$ cat src/rtl/alu_writeback_stage.sv
// Purpose: execute/writeback stage; registers ALU result+status, commits to an 8-entry RF and {C,V,Z,N} flags.
// Latency: ALU output -> wb_* one cycle; -> RF/flags two cycles; read ports bypass the pending entry.
// Backpressure: stall freezes the stage (in_ready = ~stall); flush kills pending and incoming work.
//
// Ports:
//   clk, rst                       clock, async active-high reset
//   in_valid, in_ready             upstream handshake (in_ready = ~stall)
//   alu_f, alu_cout, alu_v, alu_z  ALU result and status
//   dest, we, fe                   destination register, RF write enable, flag update enable
//   stall, flush                   pipeline control (flush overrides stall)
//   rd_addr_a/b, rd_data_a/b       bypassed combinational read ports
//   flags, cin_fwd                 committed {C,V,Z,N}; carry forwarded to next ALU Cin
//   wb_valid, wb_dest, wb_data     pending (captured, uncommitted) entry
//   retired                        committed-instruction counter (wraps)
module alu_writeback_stage #(
    parameter int N  = 4,
    parameter int AW = 3,
    parameter int CW = 16
) (
    input  logic          clk,
    input  logic          rst,
    input  logic          in_valid,
    output logic          in_ready,
    input  logic [N-1:0]  alu_f,
    input  logic          alu_cout,
    input  logic          alu_v,
    input  logic          alu_z,
    input  logic [AW-1:0] dest,
    input  logic          we,
    input  logic          fe,
    input  logic          stall,
    input  logic          flush,
    input  logic [AW-1:0] rd_addr_a,
    input  logic [AW-1:0] rd_addr_b,
    output logic [N-1:0]  rd_data_a,
    output logic [N-1:0]  rd_data_b,
    output logic [3:0]    flags,
    output logic          cin_fwd,
    output logic          wb_valid,
    output logic [AW-1:0] wb_dest,
    output logic [N-1:0]  wb_data,
    output logic [CW-1:0] retired
);

    localparam int DEPTH = 2 ** AW;

    // Stage register
    logic          s_valid;
    logic [N-1:0]  s_f;
    logic [AW-1:0] s_dest;
    logic          s_we;
    logic          s_fe;
    logic          s_c;
    logic          s_v;
    logic          s_z;
    logic          s_n;

    // Architectural state
    logic [N-1:0]  rf [DEPTH];
    logic [3:0]    flags_q;
    logic [CW-1:0] retired_q;

    always_ff @(posedge clk or posedge rst) begin
        if (rst) begin
            s_valid   <= 1'b0;
            s_f       <= '0;
            s_dest    <= '0;
            s_we      <= 1'b0;
            s_fe      <= 1'b0;
            s_c       <= 1'b0;
            s_v       <= 1'b0;
            s_z       <= 1'b0;
            s_n       <= 1'b0;
            flags_q   <= '0;
            retired_q <= '0;
            for (int i = 0; i < DEPTH; i++) begin
                rf[i] <= '0;
            end
        end else if (flush) begin
            // Pending entry is discarded without commit; incoming one is dropped.
            s_valid <= 1'b0;
        end else if (!stall) begin
            // Commit of the pending entry and capture of the next share this edge.
            if (s_valid) begin
                if (s_we && (s_dest != '0)) begin
                    rf[s_dest] <= s_f;
                end
                if (s_fe) begin
                    flags_q <= {s_c, s_v, s_z, s_n};
                end
                retired_q <= retired_q + CW'(1);
            end
            s_valid <= in_valid;
            if (in_valid) begin
                s_f    <= alu_f;
                s_dest <= dest;
                s_we   <= we;
                s_fe   <= fe;
                s_c    <= alu_cout;
                s_v    <= alu_v;
                s_z    <= alu_z;
                s_n    <= alu_f[N-1];
            end
        end
    end

    // r0 is hardwired to zero and never bypassed; otherwise the pending
    // entry wins over the RF so a dependent op sees the newest result.
    assign rd_data_a = (rd_addr_a == '0) ? '0 :
                       (s_valid && s_we && (s_dest == rd_addr_a)) ? s_f : rf[rd_addr_a];
    assign rd_data_b = (rd_addr_b == '0) ? '0 :
                       (s_valid && s_we && (s_dest == rd_addr_b)) ? s_f : rf[rd_addr_b];

    // Carry is forwarded from the pending entry so add-with-carry chains issue back-to-back.
    assign cin_fwd  = (s_valid && s_fe) ? s_c : flags_q[3];

    assign in_ready = ~stall;
    assign flags    = flags_q;
    assign wb_valid = s_valid;
    assign wb_dest  = s_dest;
    assign wb_data  = s_f;
    assign retired  = retired_q;

endmodule

$ cat config.mk
export PLATFORM = ihp-sg13g2
export DESIGN_NAME = alu_writeback_stage
export DESIGN_NICKNAME = d
export VERILOG_FILES = /design/src/rtl/alu_writeback_stage.sv
export SDC_FILE = /design/constraint.sdc
export NUM_CORES = 1
export LEC_CHECK = 0
export ABC_AREA = 1
export ABC_CLOCK_PERIOD_IN_PS = 2300
export CAP_MARGIN = 20
export CORE_AREA = 25 25 169 101
export CTS_BUF_LIST = sg13g2_buf_4 sg13g2_buf_8 sg13g2_buf_16
export CTS_CLUSTER_DIAMETER = 30
export DETAILED_ROUTE_END_ITERATION = 12
export DIE_AREA = 0 0 194 126
export DONT_BUFFER_PORTS = 1
export MAX_ROUTING_LAYER = Metal4
export PLACE_DENSITY = 0.72
export SLEW_MARGIN = 5
export SYNTH_ARGS = -nofsm -noshare
export SYNTH_HDL_FRONTEND = slang
export SYNTH_SLANG_ARGS = --single-unit
$ cat constraint.sdc
create_clock -name clk -period 2.3 [get_ports clk]
set_input_delay 0.46 -clock clk [delete_from_list [all_inputs] [get_ports clk]]
set_output_delay 0.46 -clock clk [all_outputs]
set_load 0.02 [all_outputs]
# [After elaboration in Yosys (flattened, before gate mapping)]
# Index checks and enable logic that the tools add are counted.
[word_totals] output_inout_bits=38 reg_bits=66 in_bits=23 wordCells=61
[op_classes] order_cmp=4 n_reduce_logical=13 bitwise_logic=5 n_eq_ne=3 add_sub_neg=1 mux=16
[op_table] cell="4-bit 2-to-1 mux" n=9
[op_table] cell="32-bit bitwise mux" n=1
[op_table] cell="4-bit binary-select mux with 3-bit select" n=2
[op_table] cell="16-bit by 1-bit adder with 16-bit output (second input constant)" n=1
[op_table] cell="4-bit demux with 3-bit select" n=1
[op_table] cell="4-bit greater-or-equal comparator (second input constant)" n=3
[op_table] cell="3-bit inverter with 4-bit output" n=3
[op_table] cell="4-bit AND reduction" n=2
[op_table] cell="3-bit equality test" n=2
[op_table] cell="1-bit logical AND" n=6
[op_table] cell="3-bit zero test" n=2
[op_table] cell="3-bit AND reduction" n=2
[op_table] cell="4-bit by 1-bit less-than comparator with 1-bit output (second input constant)" n=1
[op_table] cell="1-bit 2-to-1 mux" n=3
[op_table] cell="3-bit nonzero test" n=1
[op_table] cell="2-bit by 1-bit inequality test with 1-bit output (second input constant)" n=1
[op_table] cell="1-bit inverter" n=2

# [Logic depth before layout (Yosys ltp)]
# Gate-level depths: netlist (run 1).
[logic_depth] depth_word=6 mapped_depth=10 depth_no_buf=10

# [Least setup slack after synthesis (run 1)]
# OpenSTA, ideal clock, no wires.
[synth_path] path_kind="input port to output port" start="in rd_addr_a[2]" end="out rd_data_a[0]" setup_slack_ps=535 required_time_ps=1840 arrival_ps=1305 n_path_buf=1 stages=6 cell_sequence="inv_1 buf_1 nor2_1 nor4_2 nor3_1 a221oi_1"
[synth_between] elab_chain_len=6 elab_cells_between_ends=9 classes_between="eq/ne: 1; mux: 5; bitwise: 1; reduce/logical: 2"
[synth_lines] item="start: declaration" line_no="33" source="input logic [AW-1:0] rd_addr_a,"
[synth_lines] item="3-bit inverter with 4-bit output (not written as such)" line_no="110" source="(s_valid && s_we && (s_dest == rd_addr_a)) ? s_f : rf[rd_addr_a];"
[synth_lines] item="4-bit binary-select mux with 3-bit select" line_no="110"
[synth_lines] item="4-bit 2-to-1 mux (not written as such) (2 in a row)" line_no="110"
[synth_lines] item="4-bit 2-to-1 mux" line_no="110"
[synth_lines] item="4-bit 2-to-1 mux *" line_no="109" source="assign rd_data_a = (rd_addr_a == '0) ? '0 :"
[synth_lines] item="end: declaration" line_no="35" source="output logic [N-1:0] rd_data_a,"
# Every way passes the cells marked *; elsewhere a longest branch is shown, timed or not. The select of a mux whose other input is x is not followed.

# [Final worst setup path (run 1)]
[layout_path] start="in rd_addr_a[2]" end="out rd_data_a[3]"
# The elaborated chain is that of the path after synthesis.

==> results of run 1 <==
==> cells by family after synthesis <==
logic type,count (synthesis)
muxes,5
and+or+nand+nor,131
xor gates and xnor gates,15
DFF,61
buffers and inverters,49
AOI/OAI and AO/OA,97
==> state kept, by name, summed over array words and instances, names as in the netlist, 3 cells and up <==
signal	cells
retired	16
rf	28
flags	4
wb_data	4
wb_dest	3
==> synthesized netlist by cell type (all sizes together) <==
cell type  instances
nand4              2
a221oi             8
buf               13
nor2              26
nor3              12
nor2b              2
dfrbpq            61
nor4               1
o21ai             46
a22oi             11
inv               36
xor2               7
xnor2              8
nand3             11
a21oi             32
nand2             77
mux2               5
==> routing by layer <==
metal / up-vias / wire length (µm)
Metal3: 40 / 6220
Metal1: 1306 / -
Metal5: - / 0
Metal2: 1221 / 5620
Metal4: 0 / 166
==> through the flow <==
| step | area, µm² | setup WS, ns | utilization |
|---|---|---|---|
| 2_1_floorplan | 5600 | 0.535 | - |
| 3_3_place_gp | 5640 | 0.453 | 0.548 |
| 3_5_place_dp | 5640 | 0.351 | 0.548 |
| 4_1_cts | 6410 | 0.335 | 0.622 |
| 5_1_grt | 6410 | 0.231 | 0.622 |
| 6_report | 6410 | 0.311 | 0.622 |
==> worst max-delay path by stage <==
stage                    to  slack [ns]  depth (start not counted)
3_5_place_dp   rd_data_a[1]        0.35                          7
4_1_cts        rd_data_a[3]        0.33                          5
3_3_place_gp   rd_data_a[1]        0.45                          7
5_1_grt        rd_data_a[3]        0.23                          5
6_report       rd_data_a[3]        0.31                          7
2_1_floorplan  rd_data_a[0]        0.53                          6
==> cell type report <==
class                   count  area, µm²
clock inverters             3       16.3
fillers                   536       3900
inverters                  36        198
clock buffers              17        749
repair buffers             20        145
multi-input cells         248       2310
flip-flops and latches     61       2990
==> power groups by stage <==
stage | Clock (mW) | Combinational (mW) | Sequential [mW]
finish | 1.42 | 0.298 | 1.82
floorplan | 0 | 0.230 | 1.79
global route | 1.49 | 0.332 | 1.84
global placement | 0 | 0.287 | 1.83
CTS | 1.44 | 0.295 | 1.83
detailed placement | 0 | 0.295 | 1.83
==> critical path, stage by stage <==
cell	delay [ns]
inv_1	0.04
buf_1	0.13
a22oi_1	0.11
o21ai_1	0.10
nor4_2	0.32
nor3_1	0.11
a221oi_1	0.26
==> impl_metrics.ini, run 1 <==
[floorplan]
die_w_um = 194
io_pins = 61
die_h_um = 126
num_rows = 19
start_util = 0.543
n_tap_cell = 0
die_area_um2 = 24400
core_um2 = 10300

[sta]
hold_ws_ns = 0.289
finalSetupTns_ns = 0
skew_ns = 0.00786
drv_fanout = 1
finalCritPeriodShare = 0.865
hold_viol = 0
setup_violations = 0
layout_min_cycle_time_ns = 1.99
slew_headroom = 0.827
worst_slew_pin_slew_ns = 0.434
max_freq_mhz = 503
grt_setup_unrepaired = no
drv_slew = 0

[finish]
n_antenna_cell = 0
syn2layout_area_growth_pct = 14.6
final_common_cell = nand2_1
layout-drive-gt1-share = 0.0753
nets = 407
final_cell_mix = nand2_1 (71), dfrbpq_1 (61), o21ai_1 (46)
fin_cells = 385

[setup_path]
cp.arrival_ns = 1.53
path_class = input port to output port
worstPathMaxFanout = 8
required_ns = 1.84
crit_path_start = rd_addr_a[2]
endpoint_kind = output port
r2r_slack_ns = 0.78
reg2regPathDepth = 7
start_kind = input port
r2r-end = rf[24]
worstReg2RegStart = wb_valid

[power_and_ir_drop]
power_mw = 3.54
internal-power_mw = 2.82
sw_frac_of_total = 0.204
p_clk_frac = 0.402
combPwrFrac = 0.084
seqPwrFrac = 0.514
irDropWorstVdd_mv = 5.17
powerDensity_nw_per_um2 = 553
p_leak_nw = 285
switchingPower_uw = 722

[synthesis]
synth_compound_area_frac = 0.169
netlist_instances = 358
yosys.area_share.simple = 0.190
syn_avg_cell_area_um2 = 15.6
synth.net_count = 381
yosysTopAreaCellShare = 0.534
synth-seq-cells = 61
synth_mux_area_frac = 0.0162
synthXorXnorAreaFrac = 0.0389
synth_cell_types = 22
synth_area_um2 = 5600
yosys.area.top_type = dfrbpq_1
ys_warn_count = 1
ys_seq_area_frac = 0.534
synth_comb_area_leader = simple AND/OR/NAND/NOR gates
ys_top_cells_by_area = dfrbpq_1 (53%), nand2_1 (9.2%), o21ai_1 (7.5%)

[global_route]
busiest_layer = Metal2
grt_pass1_vias = 2708
antenna_found_initial = 0
use_metal2 = 0.143
grtUsagemetal3 = 0.129
overflow = 0
grt_usage = 0.0943
grt_first_pass_wirelength_um = 18500
grt_start_max_net_pins = 19
use_metal4 = 0.000733

[drt]
wl_per_cell_um = 31.2
routed_via_density = 6.67
drtIter0Drc = 119
vias = 2567
first_pass_iters = 4
ant_nets = 0
wl_um = 12000
route.detailed.drc = 0

[hold_path]
min_delay_worst_endpoint = rf[1]
min_from = rf[1]
holdPathStages = 2
hold_path.class = flop to flop

[cts]
cts.path.max_buffers = 2
htreeDepth = 4
ctsHoldBuffers = 0
cts.reportedPaths.clkPinSlew_ns = 0.03
cts.sinks = 61
cts_root_buffer = buf_8
post_cts_resized = 0
cts_buffers = 17
clkLatencyLatePin_ns = 0.29
cts_setup_buffers = 0
cts_tree = built

[status]
outcome = finished, violations left
violations = fanout limit

[placed_design]
dp.cells = 365
portBuffers = 0
routabilityCongestion = 0.649
dpl.hpwl_um = 9800

[job]
cap_violations = 0
No activity file was read; power rests on OpenSTA's default activity.
==> run 2: changes to the inputs <==
BUFFER_PORTS_ARGS = -buffer_cell sg13g2_buf_1   (was default)
CELL_PAD_IN_SITES_DETAIL_PLACEMENT = 2   (was default)
CELL_PAD_IN_SITES_GLOBAL_PLACEMENT = 2   (was default)
CORE_AREA = 25 25 196 114   (was 25 25 169 101)
DIE_AREA = 0 0 221 139   (was 0 0 194 126)
DONT_BUFFER_PORTS = default   (was 1)
PLACE_DENSITY = 0.85   (was 0.72)
TNS_END_PERCENT = 5   (was default)
==> run 2 against run 1 <==
Net effect: the flow still finishes with violations (fanout limit); die area up 26%; setup slack worse by 0.14 ns; worst hold slack better by 0.0022 ns; maximum frequency down 6.5%; count of clock-buffer cells in the layout unchanged; sequential share of layout area down 3.3 points; routed wire length up 29%; critical path depth up 2; global-route usage up 0.17 points; register-to-register slack worse by 0.05 ns; core utilization down 16 points; largest power group unchanged.
==> impl_metrics.ini, run 2 (synthesized netlist as in run 1, its figures left out) <==
[setup_path]
start_kind = input port
path_class = input port to output port
worstReg2RegStart = wb_valid
reg2regPathDepth = 6
required_ns = 1.84
cp.arrival_ns = 1.67
r2r-end = rf[12]
endpoint_kind = output port
worstPathMaxFanout = 8
r2r_slack_ns = 0.73

[job]
cap_violations = 0

[cts]
cts_root_buffer = buf_8
cts_setup_buffers = 0
cts.sinks = 61
post_cts_resized = 0
cts_tree = built
ctsHoldBuffers = 0
htreeDepth = 4
cts.reportedPaths.clkPinSlew_ns = 0.03
cts_buffers = 17
cts.path.max_buffers = 2
clkLatencyLatePin_ns = 0.30

[floorplan]
core_um2 = 14800
num_rows = 23
n_tap_cell = 0
io_pins = 61
start_util = 0.378
die_area_um2 = 30700
die_h_um = 139
die_w_um = 221

[drt]
wl_um = 15500
wl_per_cell_um = 34.3
ant_nets = 0
vias = 2801
first_pass_iters = 4
routed_via_density = 6.20
drtIter0Drc = 127
route.detailed.drc = 0

[finish]
layout-drive-gt1-share = 0.0708
fill_cells = 975
final_cell_mix = buf_1 (84), nand2_1 (71), dfrbpq_1 (61)
nets = 474
largest_register_ffs = 28
design_area_um2 = 6900
n_antenna_cell = 0
final_common_cell = buf_1
largest_register = rf
syn2layout_area_growth_pct = 23.3

[hold_path]
min_delay_worst_endpoint = retired[7]
min_from = retired[7]
holdPathStages = 1
hold_path.class = flop to flop

[sta]
skew_ns = 0.00502
drv_fanout = 1
drv_slew = 0
setup_violations = 0
finalSetupTns_ns = 0
hold_viol = 0
worst_slew_pin_slew_ns = 0.478
max_freq_mhz = 470
slew_headroom = 0.809
layout_min_cycle_time_ns = 2.13
grt_setup_unrepaired = no
finalCritPeriodShare = 0.925
setup_ws_ns = 0.173

[power_and_ir_drop]
seqPwrFrac = 0.486
sw_frac_of_total = 0.218
p_leak_nw = 521
internal-power_mw = 2.86
p_clk_frac = 0.397
combPwrFrac = 0.117
power_mw = 3.66
switchingPower_uw = 799
powerDensity_nw_per_um2 = 530
irDropWorstVdd_mv = 13.2

[placed_design]
portBuffers = 60
routabilityCongestion = 0.648
place_ws_ns = 0.201
dpl.hpwl_um = 12600
placed_area_um2 = 6140

[global_route]
antenna_found_initial = 0
grtUsagemetal3 = 0.126
grt_first_pass_wirelength_um = 23500
use_metal2 = 0.154
grt_start_max_net_pins = 17
overflow = 0
use_metal4 = 0
grt_pass1_vias = 3156
busiest_layer = Metal2
grt_usage = 0.0960

[status]
violations = fanout limit
outcome = finished, violations left
[run 2: cell types whose count changed in the layout (fill, tap and decap cells not counted)]
cell and delta:
buf_1 +64, buf_2 +3
[run 2: worst max path at each step]
stage                      start            to  slack (ns)  cells after the start
floorplan           rd_addr_a[2]  rd_data_a[0]        0.53                      6
global placement    rd_addr_a[2]  rd_data_a[1]        0.29                      9
detailed placement  rd_addr_a[2]  rd_data_a[0]        0.20                      9
CTS                 rd_addr_a[2]  rd_data_a[0]        0.20                      9
global route        rd_addr_a[2]  rd_data_a[3]        0.07                      9
finish              rd_addr_b[2]  rd_data_b[2]        0.17                      9
[run 2: layer usage]
metal	vias to the layer above	wire (µm)
Metal2	1335	7710
Metal5	-	0
Metal3	22	7690
Metal1	1444	-
Metal4	0	112
[run 2: power by group through the flow]
stage | Sequential, mW | Combinational (mW) | Clock (mW)
global route | 1.80 | 0.476 | 1.51
CTS | 1.78 | 0.432 | 1.46
finish | 1.78 | 0.429 | 1.45
detailed placement | 1.79 | 0.430 | 0
floorplan | 1.79 | 0.230 | 0
global placement | 1.78 | 0.415 | 0
[run 2: layout make-up]
class                      instances  area (µm²)  area share
clock buffer                      17         749       0.109
clock inverter                     3        16.3     0.00237
inverter                          36         198      0.0287
multi-input combinational        248        2310       0.335
sequential                        61        2990       0.433
timing repair buffer              87         637      0.0923
[run 2: through the flow]
step	utilization	hold slack [ns]	std cells
final	0.466	0.291	452
after floorplan	-	0.268	358
after detailed placement	0.414	0.283	432
after global placement	0.414	0.276	432
after global routing	0.466	0.314	452
after CTS	0.466	0.294	452
[run 2: worst max-delay path, stage by stage]
cell      delay (ns)
buf_1           0.14
buf_2           0.17
buf_1           0.21
a21oi_1         0.13
o21ai_1         0.09
a21oi_1         0.11
nor3_1          0.14
a221oi_1        0.07
buf_1           0.15
==> run 3: changes to the inputs <==
ABC_AREA = default   (was 1)
CORE_AREA = 25 25 191 112   (was 25 25 196 114)
DIE_AREA = 0 0 216 137   (was 0 0 221 139)
PLACE_DENSITY = 0.84   (was 0.85)
==> run 3 against run 2 <==
Net effect: via count fell by 14%; the flow still finishes with violations (fanout limit); die area fell by 3.7%; critical path type is now flop to output port; design area rose by 0.74%; critical path depth fell by 3; setup slack improved by 0.057 ns; largest power group unchanged; area after synthesis rose by 1.8%.
==> impl_metrics.ini, run 3 <==
[status]
outcome = finished, violations left
violations = fanout limit

[synthesis]
synth_cell_types = 27
yosys.area.top_type = dfrbpq_1
ys_seq_area_frac = 0.525
synth_area_um2 = 5690
synth.most_common_cell = dfrbpq_1
ys_top_cells_by_area = dfrbpq_1 (52%), mux2_1 (17%), mux4_1 (5.4%)
syn_avg_cell_area_um2 = 21.8
yosysTopAreaCellShare = 0.525
synth.net_count = 284
ys_warn_count = 1
netlist_instances = 261
synth_top_flop_cell = dfrbpq_1
synth-seq-cells = 61
synth_common_cells = dfrbpq_1 (61), mux2_1 (52), nand2_1 (15)

[cts]
cts_root_buffer = buf_8
cts_setup_buffers = 0
cts_buffers = 17
cts.sinks = 61
ctsHoldBuffers = 0
cts_tree = built
htreeDepth = 4
cts.reportedPaths.clkPinSlew_ns = 0.03
cts.path.max_buffers = 2
post_cts_resized = 0
clkLatencyLatePin_ns = 0.29

[setup_path]
path_depth = 6
crit_chain = buf_1 > xor2_1 > nor4_1 > or4_1 > o21ai_1 > buf_1
worstReg2RegStart = wb_valid
cp.arrival_ns = 1.61
r2r-end = retired[15]
path_class = flop to output port
critPathBufInv = 2
endpoint_kind = output port
reg2regPathDepth = 5
r2r_slack_ns = 0.84
start_kind = flop
crit_family = simple AND/OR/NAND/NOR gates
max_stage_delay_ns = 0.34
worstPathMaxFanout = 7
crit_top_cell = buf_1
required_ns = 1.84
cpMaxStageDelayCell = nor4_1

[global_route]
use_metal2 = 0.142
grt_first_pass_wirelength_um = 21700
use_metal4 = 0.00205
grt_start_max_net_pins = 17
overflow = 0
grt_pass1_vias = 2749
grt_usage = 0.0927
grtUsagemetal3 = 0.125
busiest_layer = Metal2
antenna_found_initial = 0

[sta]
hold_viol = 0
finalSetupTns_ns = 0
drv_slew = 0
grt_setup_unrepaired = no
finalCritPeriodShare = 0.900
drv_fanout = 1
setup_violations = 0
max_freq_mhz = 483
skew_ns = 0.00725
worst_slew_pin_slew_ns = 0.453
slew_headroom = 0.819
layout_min_cycle_time_ns = 2.07

[hold_path]
hold_path.class = flop to flop
holdPathStages = 1
min_delay_worst_endpoint = retired[15]
min_from = retired[15]

[floorplan]
n_tap_cell = 0
start_util = 0.415
die_h_um = 137
io_pins = 61
die_area_um2 = 29600
num_rows = 22
die_w_um = 216
core_um2 = 13700

[finish]
final_common_cell = buf_1
largest_register = rf
nets = 374
syn2layout_area_growth_pct = 22.1
design_area_um2 = 6950
final_cell_mix = buf_1 (86), dfrbpq_1 (61), mux2_1 (52)
largest_register_ffs = 28
n_antenna_cell = 0
finish.utilization = 0.506
fill_cells = 798
layout-drive-gt1-share = 0.0597
fin_cells = 352

[power_and_ir_drop]
power_mw = 3.55
powerDensity_nw_per_um2 = 511
p_leak_nw = 468
irDropWorstVdd_mv = 11.0

[drt]
metal2_length_um = 6800
drtIter0Drc = 129
dr_wl_metal3_um = 7690
wl_metal4_um = 204
vias = 2403
route.detailed.drc = 0
first_pass_iters = 4
routed_via_density = 6.83
wl_per_cell_um = 41.7
ant_nets = 0
wl_um = 14700

[placed_design]
routabilityCongestion = 0.626
portBuffers = 60
dpl.hpwl_um = 11300
dp.cells = 332
placed_area_um2 = 6190

[job]
cap_violations = 0
## run 3: how the worst max path moves through the flow
| stage | from | endpoint |
|---|---|---|
| finish | wb_dest[2] | rd_data_a[3] |
| global route | wb_dest[1] | rd_data_b[3] |
| CTS | wb_dest[2] | rd_data_a[3] |
| detailed placement | rd_addr_b[0] | rd_data_b[0] |
| global placement | rd_addr_b[2] | rd_data_b[2] |
| floorplan | rst | flags[0] |
## run 3: per-stage QoR
step	setup slack (ns)	hold WS, ns
after floorplan	0.562	0.299
after global placement	0.355	0.275
after detailed placement	0.317	0.280
after CTS	0.240	0.283
after global routing	0.111	0.312
final	0.230	0.279
## run 3: metal layers
| layer | share of wire | vias to the layer above |
|---|---|---|
| Metal5 | 0 | - |
| Metal4 | 0.014 | 0 |
| Metal3 | 0.52 | 30 |
| Metal2 | 0.46 | 1176 |
| Metal1 | - | 1197 |
## run 3: power breakdown
group / internal, mW / switching (mW)
logic: 0.167 / 0.224
clock network: 1.04 / 0.405
registers: 1.62 / 0.0940
total: 2.83 / 0.723
## run 3: layout make-up
type | instances | area, µm² | area share
timing repair buffer | 86 | 624 | 0.0898
clock buffer | 17 | 749 | 0.108
clock inverter | 3 | 16.3 | 0.00235
multi-input combinational | 175 | 2520 | 0.362
inverter | 10 | 54.4 | 0.00783
sequential | 61 | 2990 | 0.430
## run 3: cell families (layout without fill, tap and decap cells)
logic type / Yosys count / count (layout) / share of synthesized area
AOI/OAI and AO/OA: 22 / 22 / 0.0427
xor gates and xnor gates: 22 / 22 / 0.0561
buffers and inverters: 25 / 116 / 0.0325
DFF: 61 / 61 / 0.525
muxes: 60 / 60 / 0.219
and+or+nand+nor: 71 / 71 / 0.125
